**src/rtl/au_norm_pipe_pkg.sv**
```systemverilog
`default_nettype none
// +------------------------------------------------------------------+
// | au_norm_pipe_pkg : shared helpers for the normalizer pipeline    |
// | Rev 1.0 - initial release                                        |
// +------------------------------------------------------------------+
package au_norm_pipe_pkg;

   // Widest one-hot vector the encoder helper accepts.
   localparam int c_max_w = 256;

   function automatic int shift_width(input int w);
      return (w < 2) ? 1 : $clog2(w);
   endfunction

   function automatic int onehot_to_bin(input logic [c_max_w-1:0] oh);
      int idx;
      idx = 0;
      for (int i = 0; i < c_max_w; i++) begin
         if (oh[i]) begin
            idx = idx | i;
         end
      end
      return idx;
   endfunction

endpackage
`default_nettype wire

```
**src/rtl/au_norm_pipe_lead_one_det.sv**
```systemverilog
`default_nettype none
// +------------------------------------------------------------------+
// | au_lead_one_det : one-hot marker of the most significant '1'     |
// | Rev 1.0 - initial release                                        |
// +------------------------------------------------------------------+
module au_lead_one_det #(
   parameter int WIDTH = 16,
   parameter int ARCH  = 0
) (
   input  logic [WIDTH-1:0] data,
   output logic [WIDTH-1:0] z,
   output logic             no_det
);

   generate
      if (ARCH == 0) begin : g_scan
         // Ascending scan: the last set bit seen is the leading one.
         always_comb begin
            z = '0;
            for (int i = 0; i < WIDTH; i++) begin
               if (data[i]) begin
                  z    = '0;
                  z[i] = 1'b1;
               end
            end
         end
      end else begin : g_prefix
         assign z[WIDTH-1] = data[WIDTH-1];
         for (genvar i = 0; i < WIDTH-1; i++) begin : g_bit
            assign z[i] = data[i] & ~(|data[WIDTH-1:i+1]);
         end
      end
   endgenerate

   assign no_det = ~|data;

endmodule
`default_nettype wire

```
**src/rtl/au_norm_pipe.sv**
```systemverilog
`default_nettype none
// +------------------------------------------------------------------+
// | au_norm_pipe : two-stage valid/ready left normalizer             |
// | Rev 1.0 - initial release                                        |
// +------------------------------------------------------------------+
module au_norm_pipe
   import au_norm_pipe_pkg::*;
#(
   parameter  int WIDTH = 16,
   parameter  int ARCH  = 0,
   localparam int SW    = shift_width(WIDTH)
) (
   input  logic             clk,
   input  logic             rst_n,
   input  logic             in_valid,
   output logic             in_ready,
   input  logic [WIDTH-1:0] in_data,
   output logic             out_valid,
   input  logic             out_ready,
   output logic [WIDTH-1:0] out_data,
   output logic [SW-1:0]    out_shift,
   output logic             out_zero
);

   logic [WIDTH-1:0]   w_z;
   logic               w_no_det;
   logic [c_max_w-1:0] w_oh_ext;
   logic [SW-1:0]      w_idx;
   logic [SW-1:0]      w_shift;
   logic               w_s2_free;
   logic               w_accept;
   logic               w_move;
   logic [WIDTH-1:0]   w_shifted;

   logic               r_s1_valid;
   logic [WIDTH-1:0]   r_s1_word;
   logic [SW-1:0]      r_s1_shift;
   logic               r_s1_zero;

   au_lead_one_det #(
      .WIDTH (WIDTH),
      .ARCH  (ARCH)
   ) u_lod (
      .data   (in_data),
      .z      (w_z),
      .no_det (w_no_det)
   );

   always_comb begin
      w_oh_ext            = '0;
      w_oh_ext[WIDTH-1:0] = w_z;
   end

   assign w_idx   = SW'(onehot_to_bin(w_oh_ext));
   assign w_shift = w_no_det ? '0 : (SW'(WIDTH-1) - w_idx);

   // Ready chain: a word may enter whenever the slot ahead drains this cycle.
   assign w_s2_free = !out_valid || out_ready;
   assign in_ready  = !r_s1_valid || w_s2_free;
   assign w_accept  = in_valid && in_ready;
   assign w_move    = r_s1_valid && w_s2_free;

   assign w_shifted = r_s1_word << r_s1_shift;

   always_ff @(posedge clk or negedge rst_n) begin
      if (!rst_n) begin
         r_s1_valid <= 1'b0;
         r_s1_word  <= '0;
         r_s1_shift <= '0;
         r_s1_zero  <= 1'b0;
      end else begin
         if (w_accept) begin
            r_s1_valid <= 1'b1;
            r_s1_word  <= in_data;
            r_s1_shift <= w_shift;
            r_s1_zero  <= w_no_det;
         end else if (w_move) begin
            r_s1_valid <= 1'b0;
         end
      end
   end

   always_ff @(posedge clk or negedge rst_n) begin
      if (!rst_n) begin
         out_valid <= 1'b0;
         out_data  <= '0;
         out_shift <= '0;
         out_zero  <= 1'b0;
      end else begin
         if (w_move) begin
            out_valid <= 1'b1;
            out_data  <= w_shifted;
            out_shift <= r_s1_shift;
            out_zero  <= r_s1_zero;
         end else if (out_ready) begin
            out_valid <= 1'b0;
         end
      end
   end

endmodule
`default_nettype wire

```
**config.mk**
```make
export PLATFORM = asap7
export DESIGN_NAME = au_norm_pipe
export DESIGN_NICKNAME = d
export VERILOG_FILES = /design/src/rtl/au_norm_pipe_pkg.sv /design/src/rtl/au_norm_pipe_lead_one_det.sv /design/src/rtl/au_norm_pipe.sv
export SDC_FILE = /design/constraint.sdc
export NUM_CORES = 1
export LEC_CHECK = 0
export BUFFER_PORTS_ARGS = -buffer_cell BUFx4_ASAP7_75t_R
export CAP_MARGIN = 30
export CORE_UTILIZATION = 32
export CORNER = BC
export CTS_CLUSTER_SIZE = 10
export DETAILED_ROUTE_END_ITERATION = 6
export SLEW_MARGIN = 15
export SYNTH_ARGS = -nofsm -noshare
export SYNTH_HDL_FRONTEND = slang
export SYNTH_SLANG_ARGS = --single-unit
```
**constraint.sdc**
```tcl
# times in ps, capacitances in fF
create_clock -name clk -period 160 [get_ports clk]
set_input_delay 32 -clock clk [delete_from_list [all_inputs] [get_ports clk]]
set_output_delay 32 -clock clk [all_outputs]
set_load 0.5 [all_outputs]
```
# Yosys cells after proc, flatten, opt, wreduce, memory -nomap -nowiden

Cells that the tools add are included.

Logic and storage cells: 56
Register bits: 44
Input bits: 20
Output and inout port bits: 23

Shift-type cells: 1
Reductions and logical operators: 10
Multiplexer cells: 36
$add $sub $neg: 1

Operators with widths:

| cell                                          | number |
|---|---|
| 4-bit two-way mux                             | 10 |
| 16-bit two-way mux                            | 1 |
| 16-bit OR reduction                           | 1 |
| 16-bit by 4-bit << shifter with 16-bit output | 1 |
| 15-bit two-way mux                            | 1 |
| 3-bit two-way mux                             | 5 |
| 14-bit two-way mux                            | 1 |
| 13-bit two-way mux                            | 1 |
| 12-bit two-way mux                            | 1 |
| 11-bit two-way mux                            | 1 |
| 10-bit two-way mux                            | 1 |
| 9-bit two-way mux                             | 1 |
| 8-bit two-way mux                             | 1 |
| 7-bit two-way mux                             | 1 |
| 1-bit two-way mux                             | 6 |
| 2-bit two-way mux                             | 3 |
| 6-bit two-way mux                             | 1 |
| 5-bit two-way mux                             | 1 |
| 2-bit nonzero test                            | 2 |
| 4-bit subtractor, first input constant        | 1 |
| 1-bit zero test                               | 3 |
| 1-bit logical AND                             | 2 |
| 1-bit logical OR                              | 2 |

# Longest topological paths before layout

Gate-level depths: netlist (run 1).

Depth in word-level cells: 33
Depth in mapped cells: 7
Depth with buffers taken out: 5

# By module

From an unflattened synthesis (run 1), not the netlist that was laid out.

Cells, all modules: 321
Area total of the unflattened synthesis: 41.218 um^2

By module, submodules not included:

| module          | area an instance (um^2) | cells an instance | instances |
|---|---|---|---|
| au_norm_pipe    | 37.937                  | 280               | 1 |
| au_lead_one_det | 3.280                   | 41                | 1 |

# Worst setup path after synthesis (run 1)

Ideal clock, no wire load.

Path kind: reg2reg
From: register out_valid
To: register out_data[12]
Path slack: -15.1 ps
Clock period less this slack: 175.1 ps
Buffers on the path: 1
Library setup time: 14.9 ps
Arrival time: 160.2 ps
Stages on the path, launching flop included: 7
Cell sequence: DFFASRHQNx1 > NOR2x1 > NOR2x1 > AND2x2 > BUFx2 > AND3x1 > AO221x1

Longest elaborated chain between the ends: 3

Ends and longest elaborated chain:

| element                | line               | source |
|---|---|---|
| start, declared        | au_norm_pipe.sv:18 | `output logic out_valid,` |
| start signal, assigned | au_norm_pipe.sv:85 | `out_valid <= 1'b0;` |
| start signal, assigned | au_norm_pipe.sv:91 | `out_valid <= 1'b1;` |
| start signal, assigned | au_norm_pipe.sv:96 | `out_valid <= 1'b0;` |
| 1-bit zero test        | au_norm_pipe.sv:58 | `assign w_s2_free = !out_valid \|\| out_ready;` |
| 1-bit logical OR       | au_norm_pipe.sv:58 |  |
| 1-bit logical AND      | au_norm_pipe.sv:61 | `assign w_move = r_s1_valid && w_s2_free;` |
| end signal, assigned   | au_norm_pipe.sv:92 | `out_data <= w_shifted;` |
| end, declared          | au_norm_pipe.sv:20 | `output logic [WIDTH-1:0] out_data,` |

No other way between the ends.
A chain may end at the register's enable or synchronous reset.

# Worst setup path in the final report (run 1)

From: register r_s1_shift[1]
To: register out_data[11]

Longest elaborated chain between the ends: 1

Ends and longest elaborated chain:

| element                                       | line               | source |
|---|---|---|
| start, declared                               | au_norm_pipe.sv:37 | `logic [SW-1:0] r_s1_shift;` |
| start signal, assigned                        | au_norm_pipe.sv:75 | `r_s1_shift <= w_shift;` |
| 16-bit by 4-bit << shifter with 16-bit output | au_norm_pipe.sv:63 | `assign w_shifted = r_s1_word << r_s1_shift;` |

No other way between the ends.

==> flow_metrics.py, run 1 <==
metrics = {
    "worst_hold_path": {
        "min-delay-path-class": "input pin to async pin",
    },
    "worst_setup_path": {
        "critical-path-max-stage-delay_ps": 50,
        "crit_end": "out_data[11]",
        "cp_data_required_time_ps": 199,
        "path_buf_inv": 1,
        "crit_path_start": "r_s1_shift[1]",
        "critPathArrivalTime_ps": 219,
        "cpLargestDelayFamily": "compound AO/OA/AOI/OAI gates",
        "critPathMaxFanout": 12,
        "critPathKind": "flip-flop to flip-flop",
        "path_cells": "BUFx6f, NAND2x1, OA211x2, OR3x1, OA211x2, AO221x1",
        "reg2reg_depth": 6,
        "crit_path_end_kind": "flip-flop",
        "startpoint_type": "flip-flop",
        "timing.rr.end": "out_data[11]",
        "cp.depth": 6,
        "r2r-start": "r_s1_shift[1]",
        "crit_path_frequent_cell": "OA211x2",
        "regToRegSetupSlack_ps": -20,
        "worst_path_max_delay_cell": "DFFASRHQNx1",
    },
    "synthesis": {
        "synth-seq-area-share": 0.4197,
        "synth_warnings": 1,
        "synth-seq-cells": 44,
        "synth_top_area_cell": "DFFASRHQNx1",
        "synth_cell_types": 31,
        "syn_avg_cell_area_um2": 0.1320,
        "synth_top_area_frac": 0.4197,
        "synth.cell_area_um2": 39.75,
        "syn_inst": 301,
        "synth.area.top_cells": "DFFASRHQNx1, AO21x1, OA211x2, INVx1, AND3x1",
    },
    "floorplan": {
        "ios": 43,
        "die_w_um": 13.14,
        "initial_core_util": 0.3324,
        "fp-row-count": 40,
        "fp.dieH_um": 13.14,
        "dieArea_um2": 172.8,
        "core_um2": 119.6,
    },
    "timing": {
        "min_period_ps": 179.8,
        "fin_skew_ps": 2.495,
        "tns_ps": -196.1,
        "finalCritPeriodShare": 1.124,
        "relSlewSlack": 0.6959,
        "finalWorstSetupSlack_ps": -19.79,
        "max_freq_mhz": 5562,
        "rsz0062_at_grt": "true",
        "setup_viol": 16,
        "finalHoldViolCount": 3,
        "tightest_slew_ps": 97.32,
        "hold_slack_ps": -4.352,
        "maxSlewViolCount": 0,
    },
    "clock_tree": {
        "clock_latency_ps": 42,
        "cts-root-buf": "BUFx4",
        "clk_path_buf_depth": 2,
        "cts_buffers": 5,
        "clk_pin_slew_ps": 20,
        "htreeDepth": 2,
        "cts_tree": "built",
        "clock_sinks": 44,
    },
    "cells_and_area": {
        "fin_nets": 430,
        "layout-drive-gt1-share": 0.3504,
        "mostFrequentLayoutCell": "INVx1",
        "final_cell_mix": "INVx1, BUFx4, DFFASRHQNx1, TIEHIx1, AO21x1",
        "nFillCells": 639,
        "num_antenna_cells": 0,
        "syn_to_final_growth_pct": 29.05,
        "final_cell_area_um2": 51.29,
    },
    "place": {
        "dpl_cell_area_um2": 49.31,
        "place_ws_ps": -17.19,
        "io_buffers": 42,
        "place.gp.congestion": 0.5220,
        "dp.final_hpwl_um": 631.1,
    },
    "route": {
        "firstDrtPassIters": 4,
        "drc": 0,
        "avgRoutedWirePerCell_um": 1.578,
        "ant_nets": 0,
        "wl_um": 775,
        "first_iter_violations": 116,
        "via_count": 3032,
        "wl_m4_um": 48,
        "dr_wl_m3_um": 369,
        "vias_per_cell": 6.175,
        "wl_m2_um": 347,
    },
    "outcome": {
        "violations": "hold timing, setup timing",
        "outcome": "finished with violations",
    },
    "power_and_ir_drop": {
        "power_uw": 1338,
        "irDropWorstVdd_v": 0.009796,
        "power.density_nw_per_um2": 26090,
        "cellLeakagePower_uw": 0.02653,
    },
    "global_route": {
        "overflow": 0,
        "grt_pass1_wl_um": 1296,
        "grt_pass1_vias": 2745,
        "track_usage": 0.05498,
        "grt_max_degree": 45,
    },
    "run": {
        "cap_violations": 0,
    },
}
==> how the worst min path moves through the flow <==
stage,startpoint,end,depth (start not counted)
after global placement,out_data[1],out_data[1],1
final,rst_n,out_data[12],1
after detailed placement,out_data[2],out_data[2],1
after floorplan,rst_n,out_data[0],0
after global routing,rst_n,out_data[12],1
after CTS,rst_n,out_data[12],1
==> report_power, final <==
part,switching [µW],internal (µW)
clock network,132,134
registers,41.0,443
logic,250,337
total,424,914
==> timing repair <==
action,in CTS,in global routing
setup buffers,1,4
gates cloned,0,1
resized for setup,8,6
setup endpoints to repair,20,32
pin swaps,3,11
hold endpoints to repair,1,0
hold buffers,1,0
==> worst reg2reg max path, stage delays in order, from the launching register on <==
cell	delay [ps]
DFFASRHQNx1	50
BUFx6f	22
NAND2x1	10
OA211x2	28
OR3x1	20
OA211x2	25
AO221x1	22
==> per-stage QoR <==
stage          std cells    util
2_1_floorplan        344       -
3_3_place_gp         476  0.4124
3_5_place_dp         476  0.4124
4_1_cts              486  0.4235
5_1_grt              491  0.4290
6_report             491  0.4290
==> cell type report <==
class	instances	area [µm²]	area share
multi-input combinational	184	18.91	0.3687
inverter	51	2.260	0.04406
clock inverter	1	0.07290	0.001421
clock buffer	7	0.8602	0.01677
tie	44	1.925	0.03752
tap	80	2.333	0.04548
timing repair buffer	80	8.252	0.1609
sequential	44	16.68	0.3252
==> synthesized netlist by cell type <==
master	n
OR3x4	1
OAI22x1	4
AO32x1	3
AO21x1	34
INVx1	51
OR2x4	1
OR4x1	5
AOI211x1	2
NAND2x1	15
BUFx2	12
AOI21x1	3
AO22x1	6
OAI21x1	4
AND2x2	4
AND2x4	1
NAND2x2	1
OA21x2	16
AO221x1	5
NOR2x1	7
BUFx6f	3
AND3x1	24
TIEHIx1	1
AO211x2	1
OR2x2	1
OR3x1	18
DFFASRHQNx1	44
BUFx3	5
OR4x2	1
OA211x2	25
BUFx12f	1
AND4x1	2
==> metal layers <==
metal  GRT usage  up-vias  share of wire
M7             0        -              0
M6             0        0              0
M5       0.01095        0          0.013
M4       0.01469       13          0.062
M3        0.1064      104           0.48
M2        0.1358     1696           0.45
M1             -     1219              -
==> logic make-up after synthesis <==
group / synth area share
compound gates: 0.2861
buf+inv: 0.1067
flops: 0.4197
other cells: 0.001101
simple gates: 0.1864
==> sequential cells by signal (all words and copies together) (netlist names) <==
register / flops
r_s1_shift: 4
out_valid: 1
r_s1_zero: 1
r_s1_word: 16
r_s1_valid: 1
out_data: 16
out_zero: 1
out_shift: 4
No activity file was read; power rests on OpenSTA's default activity.
==> run 2, diff against run 1 <==
--- a/config.mk
+++ b/config.mk
@@ -7,7 +7,7 @@
 export LEC_CHECK = 0
 export BUFFER_PORTS_ARGS = -buffer_cell BUFx4_ASAP7_75t_R
 export CAP_MARGIN = 30
-export CORE_UTILIZATION = 32
+export CORE_UTILIZATION = 40
 export CORNER = BC
 export CTS_CLUSTER_SIZE = 10
 export DETAILED_ROUTE_END_ITERATION = 6
==> run 2 against run 1 <==
Compared with the run above:
- wire length grew 1.4%
- flip-flop and latch count unchanged
- highest routed layer unchanged
- non-clock buffer count shrank 1
- final cell count decreased by 1.8%
- the run ends with setup timing unresolved
- hold slack gained 14 ps
- sequential power about the same
- setup slack worse by 3.2 ps
- utilization grew 9.9 points
- combinational power is 1% higher
==> flow_metrics.py, run 2 (synthesis gave the netlist of run 1 again) <==
metrics = {
    "worst_setup_path": {
        "r2r-start": "r_s1_shift[1]",
        "startpoint_type": "flip-flop",
        "critPathMaxFanout": 23,
        "crit_path_end_kind": "flip-flop",
        "critPathKind": "flip-flop to flip-flop",
        "crit_path_start": "r_s1_shift[1]",
        "cp_data_required_time_ps": 197,
        "critPathArrivalTime_ps": 220,
    },
    "place": {
        "place.gp.congestion": 0.5577,
        "io_buffers": 42,
        "dp.final_hpwl_um": 639.9,
        "dpl_cell_area_um2": 49.22,
    },
    "route": {
        "vias_per_cell": 6.141,
        "wl_um": 786,
        "first_iter_violations": 116,
        "avgRoutedWirePerCell_um": 1.631,
        "via_count": 2960,
        "drc": 0,
        "firstDrtPassIters": 3,
        "ant_nets": 0,
    },
    "cells_and_area": {
        "mostFrequentLayoutCell": "INVx1",
        "final_cell_mix": "INVx1, DFFASRHQNx1, TIEHIx1",
        "syn_to_final_growth_pct": 28.39,
        "final_cell_area_um2": 51.03,
        "layout-drive-gt1-share": 0.3537,
        "fin_nets": 429,
        "num_antenna_cells": 0,
        "top_regs": "out_data: 16 flops, r_s1_word: 16 flops",
    },
    "worst_hold_path": {
        "min-delay-start": "out_ready",
        "min-delay-path-class": "input pin to flip-flop",
    },
    "outcome": {
        "violations": "setup timing",
        "outcome": "finished with violations",
    },
    "timing": {
        "setup_viol": 16,
        "hold_slack_ps": 9.846,
        "finalWorstSetupSlack_ps": -23.04,
        "fin_skew_ps": 4.233,
        "max_freq_mhz": 5463,
        "finalHoldViolCount": 0,
        "tightest_slew_ps": 84.32,
        "rsz0062_at_grt": "true",
        "relSlewSlack": 0.7365,
        "min_period_ps": 183.0,
        "maxSlewViolCount": 0,
        "finalCritPeriodShare": 1.144,
    },
    "clock_tree": {
        "htreeDepth": 2,
        "cts-root-buf": "BUFx2",
        "clk_pin_slew_ps": 30,
        "clock_latency_ps": 41,
        "clk_path_buf_depth": 2,
        "cts_tree": "built",
        "clock_sinks": 44,
        "cts_buffers": 5,
    },
    "floorplan": {
        "fp.dieH_um": 11.97,
        "fp-row-count": 36,
        "core_um2": 96.58,
        "dieArea_um2": 143.2,
        "initial_core_util": 0.4115,
        "ios": 43,
        "die_w_um": 11.97,
    },
    "run": {
        "cap_violations": 0,
    },
    "power_and_ir_drop": {
        "p_comb_frac": 0.455,
        "irDropWorstVdd_v": 0.007411,
        "cellLeakagePower_uw": 0.02671,
        "seqPwrFrac": 0.370,
        "p_int_uw": 878.1,
        "clock_power_share": 0.175,
        "p_sw_frac": 0.3279,
        "switchingPower_uw": 428.5,
        "power.density_nw_per_um2": 25600,
    },
    "global_route": {
        "track_usage": 0.07089,
        "overflow": 0,
        "grt_pass1_wl_um": 1309,
        "grt_pass1_vias": 2846,
        "grt_max_degree": 45,
    },
}
[run 2: cell types whose count changed in the layout (fill, tap and decap cells not counted), moves of 2 or more]
cell    delta
BUFx2      +7
NOR2x2     +2
BUFx8      -2
BUFx4      -5
NOR2x1     -2
[run 2: final timing paths]
| kind | end | slack, ps | cells past startpoint |
|---|---|---|---|
| max reg2reg | out_data[12] | -23 | 7 |
| min | out_valid | 10 | 3 |
| max in group asynchronous | r_s1_shift[3] | 123 | 2 |
| min reg2reg | out_data[1] | 39 | 1 |
| max | out_data[12] | -23 | 7 |
| min in group asynchronous | out_data[5] | 11 | 2 |
[run 2: area by class of cell]
class	count	area, µm²
clock inverters	1	0.07290
clock buffers	7	0.6707
fillers	520	45.55
multi-input cells	184	19.16
flip-flops and latches	44	16.68
inverters	51	2.274
repair buffers	79	8.150
well taps	72	2.100
tie cells	44	1.925
[run 2: through the flow]
stage	std cells	total power, µW	setup TNS (ps)	utilization	worst slack, ps
5_1_grt	482	1359	-377.3	0.5284	-27.77
6_report	482	1307	-287.2	0.5284	-23.04
4_1_cts	480	1308	-272.9	0.5242	-21.30
2_1_floorplan	344	886.8	-44.68	-	-8.391
3_5_place_dp	469	1076	-185.5	0.5097	-16.09
3_3_place_gp	469	1072	-171.5	0.5097	-15.65
[run 2: critical path, cell delays in order, from the launching register on]
cell and delay [ps]:
DFFASRHQNx1 46, BUFx6f 22, BUFx6f 18, NAND2x1 7, OA211x2 26, OR3x1 21, AND3x1 13, AO221x1 21
[run 2: power groups by stage]
stage | clock network (µW) | logic [µW] | registers, µW
after floorplan | 0 | 396 | 490
after global placement | 0 | 578 | 494
after detailed placement | 0 | 581 | 495
after CTS | 232 | 592 | 484
after global routing | 246 | 624 | 488
final | 229 | 594 | 484
[run 2: repair_timing]
item,CTS,global route
endpoints found under the hold margin,1,2
setup buffers,2,0
pin swaps,2,3
gates resized for setup,11,6
endpoints found under the setup margin,26,18
hold buffers,1,1
gates cloned,0,1
[run 2: routing by layer]
metal / global-route usage / up-vias / wire, µm
M5: 0.01727 / 0 / 17
M6: 0 / 0 / 0
M1: - / 1217 / -
M3: 0.1473 / 109 / 389
M7: 0 / - / 0
M4: 0.02445 / 14 / 61
M2: 0.1570 / 1620 / 317
==> run 3, diff against run 2 <==
--- a/config.mk
+++ b/config.mk
@@ -7,7 +7,7 @@
 export LEC_CHECK = 0
 export BUFFER_PORTS_ARGS = -buffer_cell BUFx4_ASAP7_75t_R
 export CAP_MARGIN = 30
-export CORE_UTILIZATION = 40
+export CORE_UTILIZATION = 41
 export CORNER = BC
 export CTS_CLUSTER_SIZE = 10
 export DETAILED_ROUTE_END_ITERATION = 6
==> run 3 against run 2 <==
Compared with the run above:
- the flow finishes with violations (hold timing, setup timing)
- cell area rose by 4.6%
- sequential share of layout area fell by 1.4 points
- sequential power barely moved
- wire length rose by 1.9%
- combinational power rose by 6.6%
==> flow_metrics.py, run 3 (synthesis gave the netlist of run 1 again) <==
metrics = {
    "cells_and_area": {
        "fin_nets": 445,
        "multi_input_area_um2": 19.35,
        "final_cell_mix": "INVx1, DFFASRHQNx1, TIEHIx1",
        "num_antenna_cells": 0,
        "layout-drive-gt1-share": 0.3850,
        "nFillCells": 574,
        "seqCellArea_um2": 16.68,
        "syn_to_final_growth_pct": 34.30,
        "mostFrequentLayoutCell": "INVx1",
        "postLayoutCoreUtil": 0.5618,
        "top_regs": "out_data: 16 flops, r_s1_word: 16 flops",
    },
    "timing": {
        "tightest_slew_ps": 82.01,
        "fin_skew_ps": 4.019,
        "finalHoldViolCount": 1,
        "hold_slack_ps": -0.2832,
        "finalCritPeriodShare": 1.160,
        "setup_viol": 15,
        "max_freq_mhz": 5386,
        "tns_ps": -310.4,
        "maxSlewViolCount": 0,
        "rsz0062_at_grt": "true",
        "min_period_ps": 185.7,
        "finalWorstSetupSlack_ps": -25.67,
        "relSlewSlack": 0.7437,
    },
    "global_route": {
        "grt_pass1_wl_um": 1296,
        "track_usage": 0.07161,
        "grt_pass1_vias": 2773,
        "overflow": 0,
        "grt_max_degree": 45,
    },
    "worst_setup_path": {
        "startpoint_type": "flip-flop",
        "cp_data_required_time_ps": 198,
        "critPathKind": "flip-flop to flip-flop",
        "critPathMaxFanout": 10,
        "critPathArrivalTime_ps": 223,
        "crit_path_end_kind": "flip-flop",
    },
    "place": {
        "place.gp.congestion": 0.5545,
        "io_buffers": 42,
        "dp.final_hpwl_um": 636.3,
    },
    "route": {
        "firstDrtPassIters": 4,
        "vias_per_cell": 6.163,
        "ant_nets": 0,
        "drc": 0,
        "first_iter_violations": 60,
        "via_count": 3069,
        "avgRoutedWirePerCell_um": 1.608,
        "wl_um": 801,
    },
    "power_and_ir_drop": {
        "power_uw": 1405,
        "cellLeakagePower_uw": 0.02942,
        "power.density_nw_per_um2": 26320,
        "irDropWorstVdd_v": 0.007379,
    },
    "clock_tree": {
        "clock_sinks": 44,
        "clk_path_buf_depth": 2,
        "cts_tree": "built",
        "clk_pin_slew_ps": 29,
        "cts-root-buf": "BUFx2",
        "cts_buffers": 5,
        "clock_latency_ps": 41,
        "htreeDepth": 2,
    },
    "worst_hold_path": {
        "min-delay-path-class": "input pin to async pin",
    },
    "floorplan": {
        "fp-row-count": 36,
        "core_um2": 95.00,
        "dieArea_um2": 140.3,
        "fp.dieH_um": 11.85,
        "ios": 43,
        "die_w_um": 11.85,
        "initial_core_util": 0.4184,
    },
    "run": {
        "cap_violations": 0,
    },
    "outcome": {
        "outcome": "finished with violations",
        "violations": "hold timing, setup timing",
    },
}
-- run 3: cell types whose count changed in the layout (fill, tap and decap cells not counted), sizes merged --
cell | previous run | this run
INV | 52 | 51
BUF | 86 | 103
-- run 3: final timing paths --
kind,endpoint,depth (start not counted),from,slack (ps)
worst max-delay path,out_data[11],6,r_s1_shift[1],-26
worst min-delay path,out_data[2],1,rst_n,-0.3
worst max register to register,out_data[11],6,r_s1_shift[1],-26
worst min register to register,out_data[2],1,out_data[2],40
max in group asynchronous,r_s1_word[10],1,rst_n,137
min in group clk,out_valid,3,out_ready,13
-- run 3: timing repair --
item	in CTS	in global routing
resized for setup	11	16
setup endpoints to repair	30	33
setup buffers	7	4
pin swaps	2	13
gates cloned	2	2
hold endpoints to repair	1	0
hold buffers	1	0
-- run 3: worst max-delay path, stage by stage, from the launching register on --
cell         delay (ps)
DFFASRHQNx1          54
BUFx4f               24
NAND2x1               9
OA211x2              27
OR3x1                21
OA211x2              25
AO221x1              22
-- run 3: layout make-up --
| class | instances | share of cell area |
|---|---|---|
| Inverter | 51 | 0.04234 |
| Clock buffer | 8 | 0.01885 |
| Sequential cell | 44 | 0.3125 |
| Tie cell | 44 | 0.03606 |
| Tap cell | 72 | 0.03933 |
| Timing Repair Buffer | 95 | 0.1885 |
| Multi-Input combinational cell | 184 | 0.3625 |
-- run 3: power by group --
part	switching [µW]	internal, µW	total [µW]
registers	43.8	442	486
logic	262	371	633
clock network	131	155	287
total	437	968	1400
-- run 3: layer usage --
| layer | share of wire | GRT usage | vias up | routed length (µm) |
|---|---|---|---|---|
| M3 | 0.49 | 0.1452 | 129 | 395 |
| M4 | 0.084 | 0.02239 | 13 | 67 |
| M2 | 0.40 | 0.1660 | 1678 | 320 |
| M6 | 0 | 0 | 0 | 0 |
| M1 | - | - | 1249 | - |
| M5 | 0.020 | 0.01596 | 0 | 16 |
| M7 | 0 | 0 | - | 0 |
-- run 3: through the flow --
stage          cell area [µm²]  std cells  setup slack (ps)
2_1_floorplan            41.84        344            -8.391
3_3_place_gp             49.95        474            -17.89
3_5_place_dp             49.95        474            -18.71
4_1_cts                  52.21        492            -22.92
5_1_grt                  53.38        498            -29.22
6_report                 53.38        498            -25.67
